--- src/rtl/wb_port_arbiter.sv ---
// Register-file write-port arbiter: the pipeline writeback shares the port with a
// FIFO of long-latency results that drain into idle slots or force a stall when starved.
module wb_port_arbiter #(
    parameter int DEPTH        = 2,
    parameter int STARVE_LIMIT = 4,
    parameter int CW           = $clog2(DEPTH + 1)
) (
    input  logic          clk,
    input  logic          reset,
    input  logic          pipe_we,
    input  logic [5:0]    pipe_waddr,
    input  logic [31:0]   pipe_wdata,
    output logic          pipe_stall,
    input  logic          ll_valid,
    input  logic [5:0]    ll_waddr,
    input  logic [31:0]   ll_wdata,
    output logic          ll_ready,
    output logic          rf_we,
    output logic [5:0]    rf_waddr,
    output logic [31:0]   rf_wdata,
    output logic          ll_pending,
    output logic [CW-1:0] ll_count
);

    localparam int PW = (DEPTH > 1) ? $clog2(DEPTH) : 1;
    localparam int SW = $clog2(STARVE_LIMIT + 1);

    logic [DEPTH-1:0] live_q, live_d;
    logic [5:0]       waddr_q [DEPTH];
    logic [5:0]       waddr_d [DEPTH];
    logic [31:0]      wdata_q [DEPTH];
    logic [31:0]      wdata_d [DEPTH];
    logic [PW-1:0]    rd_ptr_q, rd_ptr_d, wr_ptr_q, wr_ptr_d;
    logic [CW-1:0]    count_q, count_d;
    logic [SW-1:0]    starve_q, starve_d;

    logic not_empty, head_live, pipe_valid, forced;
    logic grant_head, grant_pipe, push, pop, enq_live;

    always_comb begin
        not_empty  = (count_q != '0);
        head_live  = not_empty & live_q[rd_ptr_q];
        // Pipe requests are masked during reset so every output shows its reset value.
        pipe_valid = pipe_we & (pipe_waddr != 6'd0) & ~reset;
        forced     = head_live & (starve_q == SW'(STARVE_LIMIT));
        grant_head = forced | (head_live & ~pipe_valid);
        grant_pipe = pipe_valid & ~forced;
        ll_ready   = (count_q < CW'(DEPTH));
        push       = ll_valid & ll_ready;
        pop        = not_empty & (grant_head | ~live_q[rd_ptr_q]);
        enq_live   = (ll_waddr != 6'd0) & ~(grant_pipe & (ll_waddr == pipe_waddr));

        pipe_stall = forced & pipe_valid;
        rf_we      = grant_head | grant_pipe;
        rf_waddr   = 6'd0;
        rf_wdata   = 32'd0;
        if (grant_head) begin
            rf_waddr = waddr_q[rd_ptr_q];
            rf_wdata = wdata_q[rd_ptr_q];
        end else if (grant_pipe) begin
            rf_waddr = pipe_waddr;
            rf_wdata = pipe_wdata;
        end
        ll_pending = not_empty;
        ll_count   = count_q;
    end

    always_comb begin
        live_d   = live_q;
        waddr_d  = waddr_q;
        wdata_d  = wdata_q;
        rd_ptr_d = rd_ptr_q;
        wr_ptr_d = wr_ptr_q;
        count_d  = count_q;
        starve_d = starve_q;

        // A granted pipe write is younger than anything buffered for the same register.
        if (grant_pipe) begin
            for (int i = 0; i < DEPTH; i++) begin
                if (waddr_q[i] == pipe_waddr) begin
                    live_d[i] = 1'b0;
                end
            end
        end

        if (push) begin
            live_d[wr_ptr_q]  = enq_live;
            waddr_d[wr_ptr_q] = ll_waddr;
            wdata_d[wr_ptr_q] = ll_wdata;
            wr_ptr_d = (wr_ptr_q == PW'(DEPTH - 1)) ? '0 : wr_ptr_q + PW'(1);
        end

        if (pop) begin
            rd_ptr_d = (rd_ptr_q == PW'(DEPTH - 1)) ? '0 : rd_ptr_q + PW'(1);
        end

        case ({push, pop})
            2'b10:   count_d = count_q + CW'(1);
            2'b01:   count_d = count_q - CW'(1);
            default: count_d = count_q;
        endcase

        if (!head_live || grant_head) begin
            starve_d = '0;
        end else if (starve_q != SW'(STARVE_LIMIT)) begin
            starve_d = starve_q + SW'(1);
        end
    end

    always_ff @(posedge clk or posedge reset) begin
        if (reset) begin
            live_q   <= '0;
            rd_ptr_q <= '0;
            wr_ptr_q <= '0;
            count_q  <= '0;
            starve_q <= '0;
            for (int i = 0; i < DEPTH; i++) begin
                waddr_q[i] <= 6'd0;
                wdata_q[i] <= 32'd0;
            end
        end else begin
            live_q   <= live_d;
            rd_ptr_q <= rd_ptr_d;
            wr_ptr_q <= wr_ptr_d;
            count_q  <= count_d;
            starve_q <= starve_d;
            for (int i = 0; i < DEPTH; i++) begin
                waddr_q[i] <= waddr_d[i];
                wdata_q[i] <= wdata_d[i];
            end
        end
    end

endmodule

--- config.mk ---
export PLATFORM = asap7
export DESIGN_NAME = wb_port_arbiter
export DESIGN_NICKNAME = d
export VERILOG_FILES = /design/src/rtl/wb_port_arbiter.sv
export SDC_FILE = /design/constraint.sdc
export NUM_CORES = 1
export LEC_CHECK = 0
export BUFFER_PORTS_ARGS = -buffer_cell BUFx2_ASAP7_75t_R
export CORE_ASPECT_RATIO = 1.2
export CORE_UTILIZATION = 56
export CORNER = WC
export DETAILED_ROUTE_END_ITERATION = 8
export GPL_TIMING_DRIVEN = 0
export PLACE_DENSITY = 0.89
export REMOVE_ABC_BUFFERS = 1
export SETUP_SLACK_MARGIN = 5.0
export SYNTH_ARGS = -nofsm -noshare
export SYNTH_HDL_FRONTEND = slang
export SYNTH_SLANG_ARGS = --single-unit
--- constraint.sdc ---
# times in ps, capacitances in fF
create_clock -name clk -period 1320 [get_ports clk]
set_input_delay 264 -clock clk [delete_from_list [all_inputs] [get_ports clk]]
set_output_delay 264 -clock clk [all_outputs]
set_load 5 [all_outputs]
; ---- After elaboration in Yosys (flattened, before gate mapping)
; Cells that the tools add are included.
; Widths: inputs -> output; s select.
[op_classes]
addsub = 5
magnitude_cmp = 7
eq_ne = 7
n_mux = 30
bitwise = 21
n_reduce_logical = 9
[ops]
columns = operator, n
row1 = $mux 32, 6
row2 = $bwmux 64, 1
row3 = $mux 6, 6
row4 = $demux 32 s1, 1
row5 = $eq 6x6->1, 3
row6 = $bwmux 12, 1
row7 = $reduce_bool 6->1, 2
row8 = $and 1x1->1, 11
row9 = $mux 1, 7
row10 = $demux 6 s1, 1
row11 = $mux 3, 2
row12 = $reduce_bool 2->1, 3
row13 = $not 1->1, 5
row14 = $ge 2x2->1 const B, 2
row15 = $lt 1x2->1 const B, 2
row16 = $mux 2, 2
row17 = $not 1->2, 2
row18 = $pmux 2 s2, 1
row19 = $add 3x1->3 const B, 1
row20 = $eq 3x3->1 const B, 1
row21 = $ne 3x3->1 const B, 1
row22 = $or 1x1->1, 3
row23 = $add 1x1->1 const B, 2
row24 = $add 2x1->2 const B, 1
row25 = 11 further kinds, 12
[totals]
reg_bits = 85

; ---- Logic depth before layout (Yosys ltp)
; Gate-level depths: netlist (run 1).
[logic_depth]
ltp_word = 11
depth_mapped = 9

; ---- Worst setup path after synthesis (run 1)
; OpenSTA, ideal clock, no wires.
[synth_path]
kind = input to output
start = in reset
end = out rf_waddr[3]
arrival_ps = 1000.6
required_time_ps = 1056.0
slack_ps = 55.4
stages = 8
path_buffers = 3
path_cell_list = INVx1 -> OA211x2 -> INVx1 -> OA21x2 -> BUFx6f -> BUFx6f -> AO32x1 -> BUFx2
[synth_via]
elab_chain_cells = 6
word_cells_on_any_way = 8
cone_classes = 2 x mux / 6 x bitwise
[synth_lines]
columns = element, line_no
row1 = start: declaration, 9  ; input logic reset,
row2 = $not 1->1 (*), 44  ; pipe_valid = pipe_we & (pipe_waddr != 6'd0) & ~reset;
row3 = $and 1x1->1 (*), 44
row4 = $not 1->1, 46  ; grant_head = forced | (head_live & ~pipe_valid);
row5 = $and 1x1->1, 46
row6 = $or 1x1->1, 46
row7 = $mux 6 (*), 57  ; if (grant_head) begin
row8 = end: declaration, 19  ; output logic [5:0] rf_waddr,
; Mark *: on every way between the ends. The rest lies on a longest branch, timed or not.

; ---- Worst setup path after layout (run 1)
[layout_path]
start = in reset
end = out rf_wdata[0]
[layout_via]
elab_chain_cells = 6
word_cells_on_any_way = 8
cone_classes = 2 x mux / 6 x bitwise
[layout_lines]
columns = element, line_no
row1 = $not 1->1 (*), 44
row2 = $and 1x1->1 (*), 44
row3 = $not 1->1, 46
row4 = $and 1x1->1, 46
row5 = $or 1x1->1, 46
row6 = $mux 32 (*), 57
row7 = end: declaration, 20  ; output logic [31:0] rf_wdata,
; Marked as above.

==> results of run 1 <==
## cell families after synthesis
family                 share of synthesized area [%]
AND/OR/NAND/NOR                                 22.4
buffers and inverters                           9.57
flip-flops                                      44.3
other                                         0.0602
XOR/XNOR                                        4.88
AO/OA/AOI/OAI                                   18.8
## power by group through the flow
| stage | registers, uW | logic, uW | clock network, uW |
|---|---|---|---|
| global route | 132 | 200 | 36.2 |
| global placement | 137 | 179 | 0 |
| floorplan | 134 | 146 | 0 |
| CTS | 130 | 193 | 34.5 |
| finish | 130 | 192 | 34.1 |
| detailed placement | 132 | 192 | 0 |
## through the flow
step	worst slack (ps)	hold WS, ps	TNS, ps
detailed placement	339	101	0
global placement	-166	97.2	-6122
floorplan	43.9	102	0
global route	316	105	0
finish	332	99.6	0
CTS	339	100	0
## layer usage
metal  GRT usage [%]  vias to the layer above  wire [um]
M3              20.1                      403        728
M2              22.3                     2834        495
M7                 0                        -          0
M4              4.31                       79        193
M6                 0                        0          0
M1                 -                     1917          -
M5              4.06                        0         77
## worst max-delay path by stage
stage / start / endpoint / depth (start not counted)
floorplan: reset / rf_waddr[0] / 4
global placement: reset / rf_wdata[0] / 6
detailed placement: reset / rf_wdata[0] / 7
CTS: reset / rf_wdata[0] / 7
global route: reset / rf_waddr[1] / 7
finish: reset / rf_wdata[0] / 7
## worst register-to-register path, stage by stage, from the launching register on
cell	delay, ps
DFFASRHQNx1	143
BUFx6f	56
NAND2x1	33
OAI21x1	23
OA31x2	115
NAND2x1	60
AO32x1	51
## cell type report
class / instances / share of cell area [%]
clock buffers: 14 / 1.70
repair buffers: 148 / 15.0
tie cells: 85 / 4.26
well taps: 90 / 3.00
inverters: 13 / 0.751
clock inverters: 1 / 0.0834
flip-flops and latches: 85 / 36.9
multi-input cells: 332 / 38.3
## flip-flops by register name (all words and copies together) (netlist names)
name and flops:
wdata_q 64, rd_ptr_q 1, wr_ptr_q 1, live_q 2
ll_count 2, waddr_q 12, starve_q 3
## placed cells by master, fill, tap and decap left out, drive strengths merged
cell / instances
AND2: 3
AND3: 10
AND4: 4
AO21: 2
AO221: 1
AO32: 40
BUF: 162
DFFASRHQN: 85
INV: 14
NAND2: 159
NOR2: 2
OA21: 78
OA211: 2
OA31: 1
OAI21: 1
OAI22: 1
OR2: 1
OR3: 3
OR4: 2
TIEHI: 85
XNOR2: 9
XOR2: 13
==> out/results.ini, run 1 <==
[global_route]
grt_usage_pct=10.3
grt_pass1_wl_mm=2.39
grt_pass1_vias=5089
grt_max_degree=43
overflow=0

[pwr]
combPwrFrac_pct=54.0
switchingPower_uw=142
internal_power_uw=213
swShare_pct=40.0
ir_drop_mv=1.83
p_total_uw=356
pwr-share-clk_pct=9.6
p_seq_share_pct=36.4
power_density_nw_per_um2=4080
p_leak_uw=0.788

[worst_setup_path]
cp_data_required_time_ps=1056
reg2reg_slack_ps=816
cp.arrival_ps=724
rr_worst_depth=6
cpMaxStageDelayCell=OA31x2
cp_max_fo=42
crit_buf_inv=4
crit_path_frequent_cell=BUFx2
r2r_start=rd_ptr_q$_DFFE_PP0P_
worst-setup-path-type=in2out
endpoint_kind=output pin
slowest_delay_ps=144
r2r_end=live_q[0]$_DFF_PP0_
start_kind=input port
crit_family=compound AO/OA/AOI/OAI gates
crit_chain=BUFx2 -> INVx4 -> BUFx16f -> OA211x2 -> OA31x2 -> AO32x1 -> BUFx2

[layout]
drive_gt1_share_pct=40.3
stdcell_area_um2=87.4
nFillCells=660
nets=754
area_growth_pct=20.2
multi_input_area_um2=33.4
stdcell_count=768
seqCellArea_um2=32.2
num_antenna_cells=0
fin_util_pct=69.4

[yosys]
synth_most_common_cell=NAND2x1
synth.avg_cell_area_um2=0.144
synth_flop_cell=DFFASRHQNx1
ys_seq_area_share_pct=44.3
synthCells=505
synthTopCellsByCount=NAND2x1 (158), DFFASRHQNx1 (85), OA21x2 (78), AO32x1 (40), BUFx2 (39)
synth_area_leaders=DFFASRHQNx1 (44%), NAND2x1 (19%), OA21x2 (11%), AO32x1 (6.4%), BUFx2 (3.9%)
synth_seq_cells=85
yosysTopAreaCell=DFFASRHQNx1
synth_top_cell_area_share_pct=44.3
yosysUniqueCellTypes=27
async_flop_share_pct=100
synth_area_um2=72.7
yosysWarnings=1

[drt]
via_per_inst=6.81
vias=5233
postRouteAntennaNets=0
drc_errors=0
drt_wl_total_mm=1.50
dr.pass1.iters=4
wl_per_cell_um=1.95
initialDrtViolationCount=132

[placed_design]
place.gp.congestion=0.560
dp_cells=753
numPortBuffers=123
place_hpwl_mm=1.11
dpl_cell_area_um2=85.8

[floorplan]
die_h_um=14.5
rows=45
io-pin-count=124
start_util_pct=57.7
coreArea_um2=126
fp.dieArea_um2=179
die_w_um=12.4

[clock_network]
cts_tree=done
cts_hold_buf=0
cts.reportedPaths.clkPinSlew_ps=36
clk_path_buf_depth=2
ctsResizeCount=0
numCtsBuffers=9
clk-insertion-delay-late_ps=91
cts-root-buf=BUFx4
postCtsSetupBuffers=0
cts_max_level=3
clock-sinks=85

[timing]
final_hold_viol_count=0
tightest_slew_ps=240
slew_headroom_pct=25.0
setup_violations=0
slew_violations=0
period_needed_ps=988
rsz0062_at_grt=false
max_freq_mhz=1010
clock_skew_ps=5.53
fin_crit_sh_pct=74.9

[hold_path]
whs_endpoint=ll_count[1]$_DFFE_PP0P_
hp-start=ll_count[1]$_DFFE_PP0P_
min_path_cells=1
hold_path.class=reg2reg

[job]
max_cap_violations=0

[status]
status=finished, final reports clean

Power figures use the tool's default switching activity.
==> inputs of run 2 (changes only) <==
--- a/config.mk
+++ b/config.mk
@@ -7,11 +7,11 @@
 export LEC_CHECK = 0
 export BUFFER_PORTS_ARGS = -buffer_cell BUFx2_ASAP7_75t_R
 export CORE_ASPECT_RATIO = 1.2
-export CORE_UTILIZATION = 56
+export CORE_UTILIZATION = 50
 export CORNER = WC
 export DETAILED_ROUTE_END_ITERATION = 8
 export GPL_TIMING_DRIVEN = 0
-export PLACE_DENSITY = 0.89
+export PLACE_DENSITY = 0.84
 export REMOVE_ABC_BUFFERS = 1
 export SETUP_SLACK_MARGIN = 5.0
 export SYNTH_ARGS = -nofsm -noshare
==> constraint.sdc (replaced) <==
# times in ps, capacitances in fF
create_clock -name clk -period 850 [get_ports clk]
set_input_delay 170 -clock clk [delete_from_list [all_inputs] [get_ports clk]]
set_output_delay 170 -clock clk [all_outputs]
set_load 5 [all_outputs]
==> run 2 against run 1 <==
Compared with the run above: worst setup slack got worse by 270 ps; total power rose by 57%; sequential share of layout area fell by 0.32 points; critical path type is now reg2out; critical endpoint is now rf_wdata[21]; largest cell class unchanged; largest power group unchanged; highest routed layer unchanged.
==> out/results.ini, run 2 (same netlist as run 1, synthesis figures left out) <==
[status]
status=finished, final reports clean

[timing]
setup_violations=0
slew_violations=0
hold-worst-slack_ps=86.3
max_freq_mhz=1270
slew_headroom_pct=19.4
clock_skew_ps=6.05
rsz0062_at_grt=false
tightest_slew_ps=258
fin_crit_sh_pct=92.6
tns_ps=0
final_hold_viol_count=0
period_needed_ps=787

[floorplan]
fp.dieArea_um2=198
coreArea_um2=142
start_util_pct=51.1
die_h_um=15.2
rows=48
die_w_um=13.0
io-pin-count=124

[layout]
area_growth_pct=21.3
nets=757
final_common_cell=NAND2x1
reg_top3=wdata_q: 64 flops, waddr_q: 12 flops, starve_q: 3 flops
fin_util_pct=62.0
seqCellArea_um2=32.2
nFillCells=691
most-common-layout-cells=NAND2x1 (158), BUFx2 (124), DFFASRHQNx1 (85), TIEHIx1 (85), OA21x2 (79)
multi_input_area_um2=33.5
largest_reg_flops=64
drive_gt1_share_pct=40.6
largest-register=wdata_q
num_antenna_cells=0

[worst_setup_path]
reg2reg_slack_ps=348
cp_max_fo=42
cp.arrival_ps=617
r2r_start=rd_ptr_q$_DFFE_PP0P_
rr_worst_depth=6
cp_data_required_time_ps=680
endpoint_kind=output pin
r2r_end=live_q[0]$_DFF_PP0_
worst-setup-path-type=reg2out
start_kind=register

[clock_network]
cts_max_level=3
cts-root-buf=BUFx4
ctsResizeCount=0
cts.reportedPaths.clkPinSlew_ps=38
clk_path_buf_depth=2
postCtsSetupBuffers=0
cts_hold_buf=0
clock-sinks=85
numCtsBuffers=9
cts_tree=done
clk-insertion-delay-late_ps=92

[drt]
wl_per_cell_um=2.00
drt_wl_total_mm=1.56
dr.pass1.iters=4
drc_errors=0
initialDrtViolationCount=149
via_per_inst=6.79
vias=5281
postRouteAntennaNets=0

[pwr]
ir_drop_mv=2.89
p_total_uw=561
power_density_nw_per_um2=6360
p_leak_uw=0.800

[hold_path]
hold_path.class=in2async

[global_route]
grt_pass1_vias=5166
overflow=0
grt_pass1_wl_mm=2.45
grt_usage_pct=9.58
grt_max_degree=43

[placed_design]
place_hpwl_mm=1.15
numPortBuffers=123
place.gp.congestion=0.529

[job]
max_cap_violations=0

## run 2: layer usage
layer  track usage [%]  wire length (um)
M7                   0                 0
M6                   0                 0
M5                3.51                90
M4                2.98               185
M3                19.5               765
M2                20.9               517
## run 2: how the worst max path moves through the flow
| stage | from | end | depth (start not counted) |
|---|---|---|---|
| finish | rd_ptr_q$_DFFE_PP0P_ | rf_wdata[21] | 6 |
| global route | rd_ptr_q$_DFFE_PP0P_ | rf_wdata[1] | 6 |
| CTS | rd_ptr_q$_DFFE_PP0P_ | rf_waddr[1] | 7 |
| detailed placement | pipe_waddr[0] | rf_waddr[1] | 7 |
| global placement | reset | rf_waddr[1] | 6 |
| floorplan | reset | rf_waddr[0] | 4 |
## run 2: worst max-delay path: stages, from the launching register on
cell and delay (ps):
DFFASRHQNx1 141, BUFx6f 57, NAND2x1 23, OAI21x1 16
OA31x2 135, AO32x1 81, BUFx2 46
## run 2: metrics by stage
step           cells  instance area (um2)  worst slack [ps]
2_1_floorplan    515                 70.0              -238
3_3_place_gp     734                 81.7              -443
3_5_place_dp     761                 86.3              89.5
4_1_cts          777                 88.0              30.7
5_1_grt          778                 88.1              40.6
6_report         778                 88.1              62.7
## run 2: where the power goes
part,internal [uW],switching [uW]
Combinational,148,153
Clock,25.5,31.8
Sequential,160,41.1
Total,334,226
## run 2: final cells by class
type / count / share of cell area [%]
Sequential cell: 85 / 36.6
Inverter: 13 / 0.745
Clock buffer: 12 / 1.59
Tie cell: 85 / 4.22
Tap cell: 96 / 3.18
Multi-Input combinational cell: 333 / 38.1
Timing Repair Buffer: 150 / 15.2
Clock inverter: 4 / 0.397
==> inputs of run 3 (changes only) <==
--- a/config.mk
+++ b/config.mk
@@ -7,10 +7,11 @@
 export LEC_CHECK = 0
 export BUFFER_PORTS_ARGS = -buffer_cell BUFx2_ASAP7_75t_R
 export CORE_ASPECT_RATIO = 1.2
+export CORE_MARGIN = 3
 export CORE_UTILIZATION = 50
 export CORNER = WC
+export CTS_CLUSTER_SIZE = 40
 export DETAILED_ROUTE_END_ITERATION = 8
-export GPL_TIMING_DRIVEN = 0
 export PLACE_DENSITY = 0.84
 export REMOVE_ABC_BUFFERS = 1
 export SETUP_SLACK_MARGIN = 5.0
==> run 3 against run 2 <==
Compared with the run above: cell count down 2.7%; utilization fell by 2.7 points; clock power grew 5.8%; maximum frequency up 1.7%; worst hold slack improved by 0.32 ps; largest power group unchanged.
==> out/results.ini, run 3 (same netlist as run 1, synthesis figures left out) <==
[timing]
final_hold_viol_count=0
fin_crit_sh_pct=91.0
period_needed_ps=774
rsz0062_at_grt=false
setup_violations=0
clock_skew_ps=7.73
hold-worst-slack_ps=86.6
tightest_slew_ps=253
max_freq_mhz=1290
slew_headroom_pct=21.0
worst_slack_ps=76.2
slew_violations=0

[drt]
wirelength_m2_um=522
dr_wl_m4_um=257
initialDrtViolationCount=137
drc_errors=0
drt_wl_total_mm=1.77
via_per_inst=6.90
highest_layer=M5
wl_m3_um=828
vias=5221
dr.pass1.iters=4
postRouteAntennaNets=0
wl_per_cell_um=2.33

[floorplan]
coreArea_um2=142
io-pin-count=124
start_util_pct=51.1
die_h_um=19.2
die_w_um=17.0
rows=48
fp.dieArea_um2=327

[layout]
reg_top3=wdata_q: 64 flops, waddr_q: 12 flops, starve_q: 3 flops
area_growth_pct=16.0
num_antenna_cells=0
nets=737
nFillCells=732
largest-register=wdata_q
drive_gt1_share_pct=38.7
largest_reg_flops=64
fin_util_pct=59.3
stdcell_area_um2=84.3
most-common-layout-cells=NAND2x1 (158), BUFx2 (128), DFFASRHQNx1 (85), TIEHIx1 (85), OA21x2 (78)
final_common_cell=NAND2x1

[clock_network]
clk-insertion-delay-late_ps=94
cts_hold_buf=0
clk_path_buf_depth=2
cts_tree=done
ctsResizeCount=0
cts_max_level=3
postCtsSetupBuffers=0
numCtsBuffers=9
cts.reportedPaths.clkPinSlew_ps=36
clock-sinks=85
cts-root-buf=BUFx4

[global_route]
grt_usage_pct=6.42
grt_pass1_wl_mm=2.69
overflow=0
grt_pass1_vias=5025
grt_max_degree=53

[worst_setup_path]
start_kind=register
endpoint_kind=output pin
cp_max_fo=38
cp_data_required_time_ps=680
cp.arrival_ps=604
worst-setup-path-type=reg2out

[pwr]
power_density_nw_per_um2=6400
ir_drop_mv=3.11
p_leak_uw=0.717

[placed_design]
place_hpwl_mm=1.33
numPortBuffers=123
preCtsSetupSlack_ps=92.7
dpl_cell_area_um2=82.4
place.gp.congestion=0.540

[hold_path]
hold_path.class=in2async

[status]
status=finished, final reports clean

[job]
max_cap_violations=0

==> run 3: cell count changes in the layout (fill, tap and decap cells not counted), moves of 2 or more <==
cell / change
BUFx16f: -3
BUFx2: +4
INVx4: -2
BUFx3: +3
BUFx6f: -24
==> run 3: area by class of cell <==
cell class              instances  area (um2)  area share, %
flip-flops and latches         85        32.2           38.2
multi-input cells             332        33.4           39.7
clock buffers                  13        1.71           2.02
inverters                      13       0.656          0.778
repair buffers                131        9.59           11.4
well taps                      96        2.80           3.32
clock inverters                 2       0.146          0.173
tie cells                      85        3.72           4.41
==> run 3: per-layer routing <==
metal / vias to the layer above / GRT usage, %
M7: - / 0
M6: 0 / 0
M5: 0 / 3.42
M4: 90 / 3.87
M3: 430 / 12.3
M2: 2818 / 12.1
M1: 1883 / -
==> run 3: worst paths after layout <==
path | start | end | slack [ps] | cells past startpoint
min in group clk | ll_count[1]$_DFFE_PP0P_ | ll_count[1]$_DFFE_PP0P_ | 100 | 1
max in group asynchronous | reset | wdata_q[47]$_DFFE_PP0P_ | 598 | 3
setup reg to reg | rd_ptr_q$_DFFE_PP0P_ | live_q[0]$_DFF_PP0_ | 401 | 5
hold reg to reg | ll_count[1]$_DFFE_PP0P_ | ll_count[1]$_DFFE_PP0P_ | 100 | 1
hold / removal | reset | wdata_q[6]$_DFFE_PP0P_ | 87 | 2
setup / recovery | rd_ptr_q$_DFFE_PP0P_ | rf_wdata[24] | 76 | 6
==> run 3: power by group <==
group | switching, uW | total (uW) | internal (uW)
clock network | 30.2 | 60.6 | 30.3
logic | 149 | 278 | 128
registers | 40.8 | 201 | 160
==> run 3: critical path: stages, from the launching register on <==
cell         delay, ps
DFFASRHQNx1        132
NAND2x1             49
OA21x2              44
AND2x2              35
OA21x2             117
AO32x1              75
BUFx2               48
==> run 3: through the flow <==
| step | std cells | TNS [ps] | total power (uW) |
|---|---|---|---|
| after global routing | 757 | 0 | 559 |
| after detailed placement | 742 | 0 | 483 |
| after floorplan | 515 | -9504 | 433 |
| after global placement | 742 | 0 | 477 |
| after CTS | 757 | 0 | 542 |
| final | 757 | 0 | 540 |
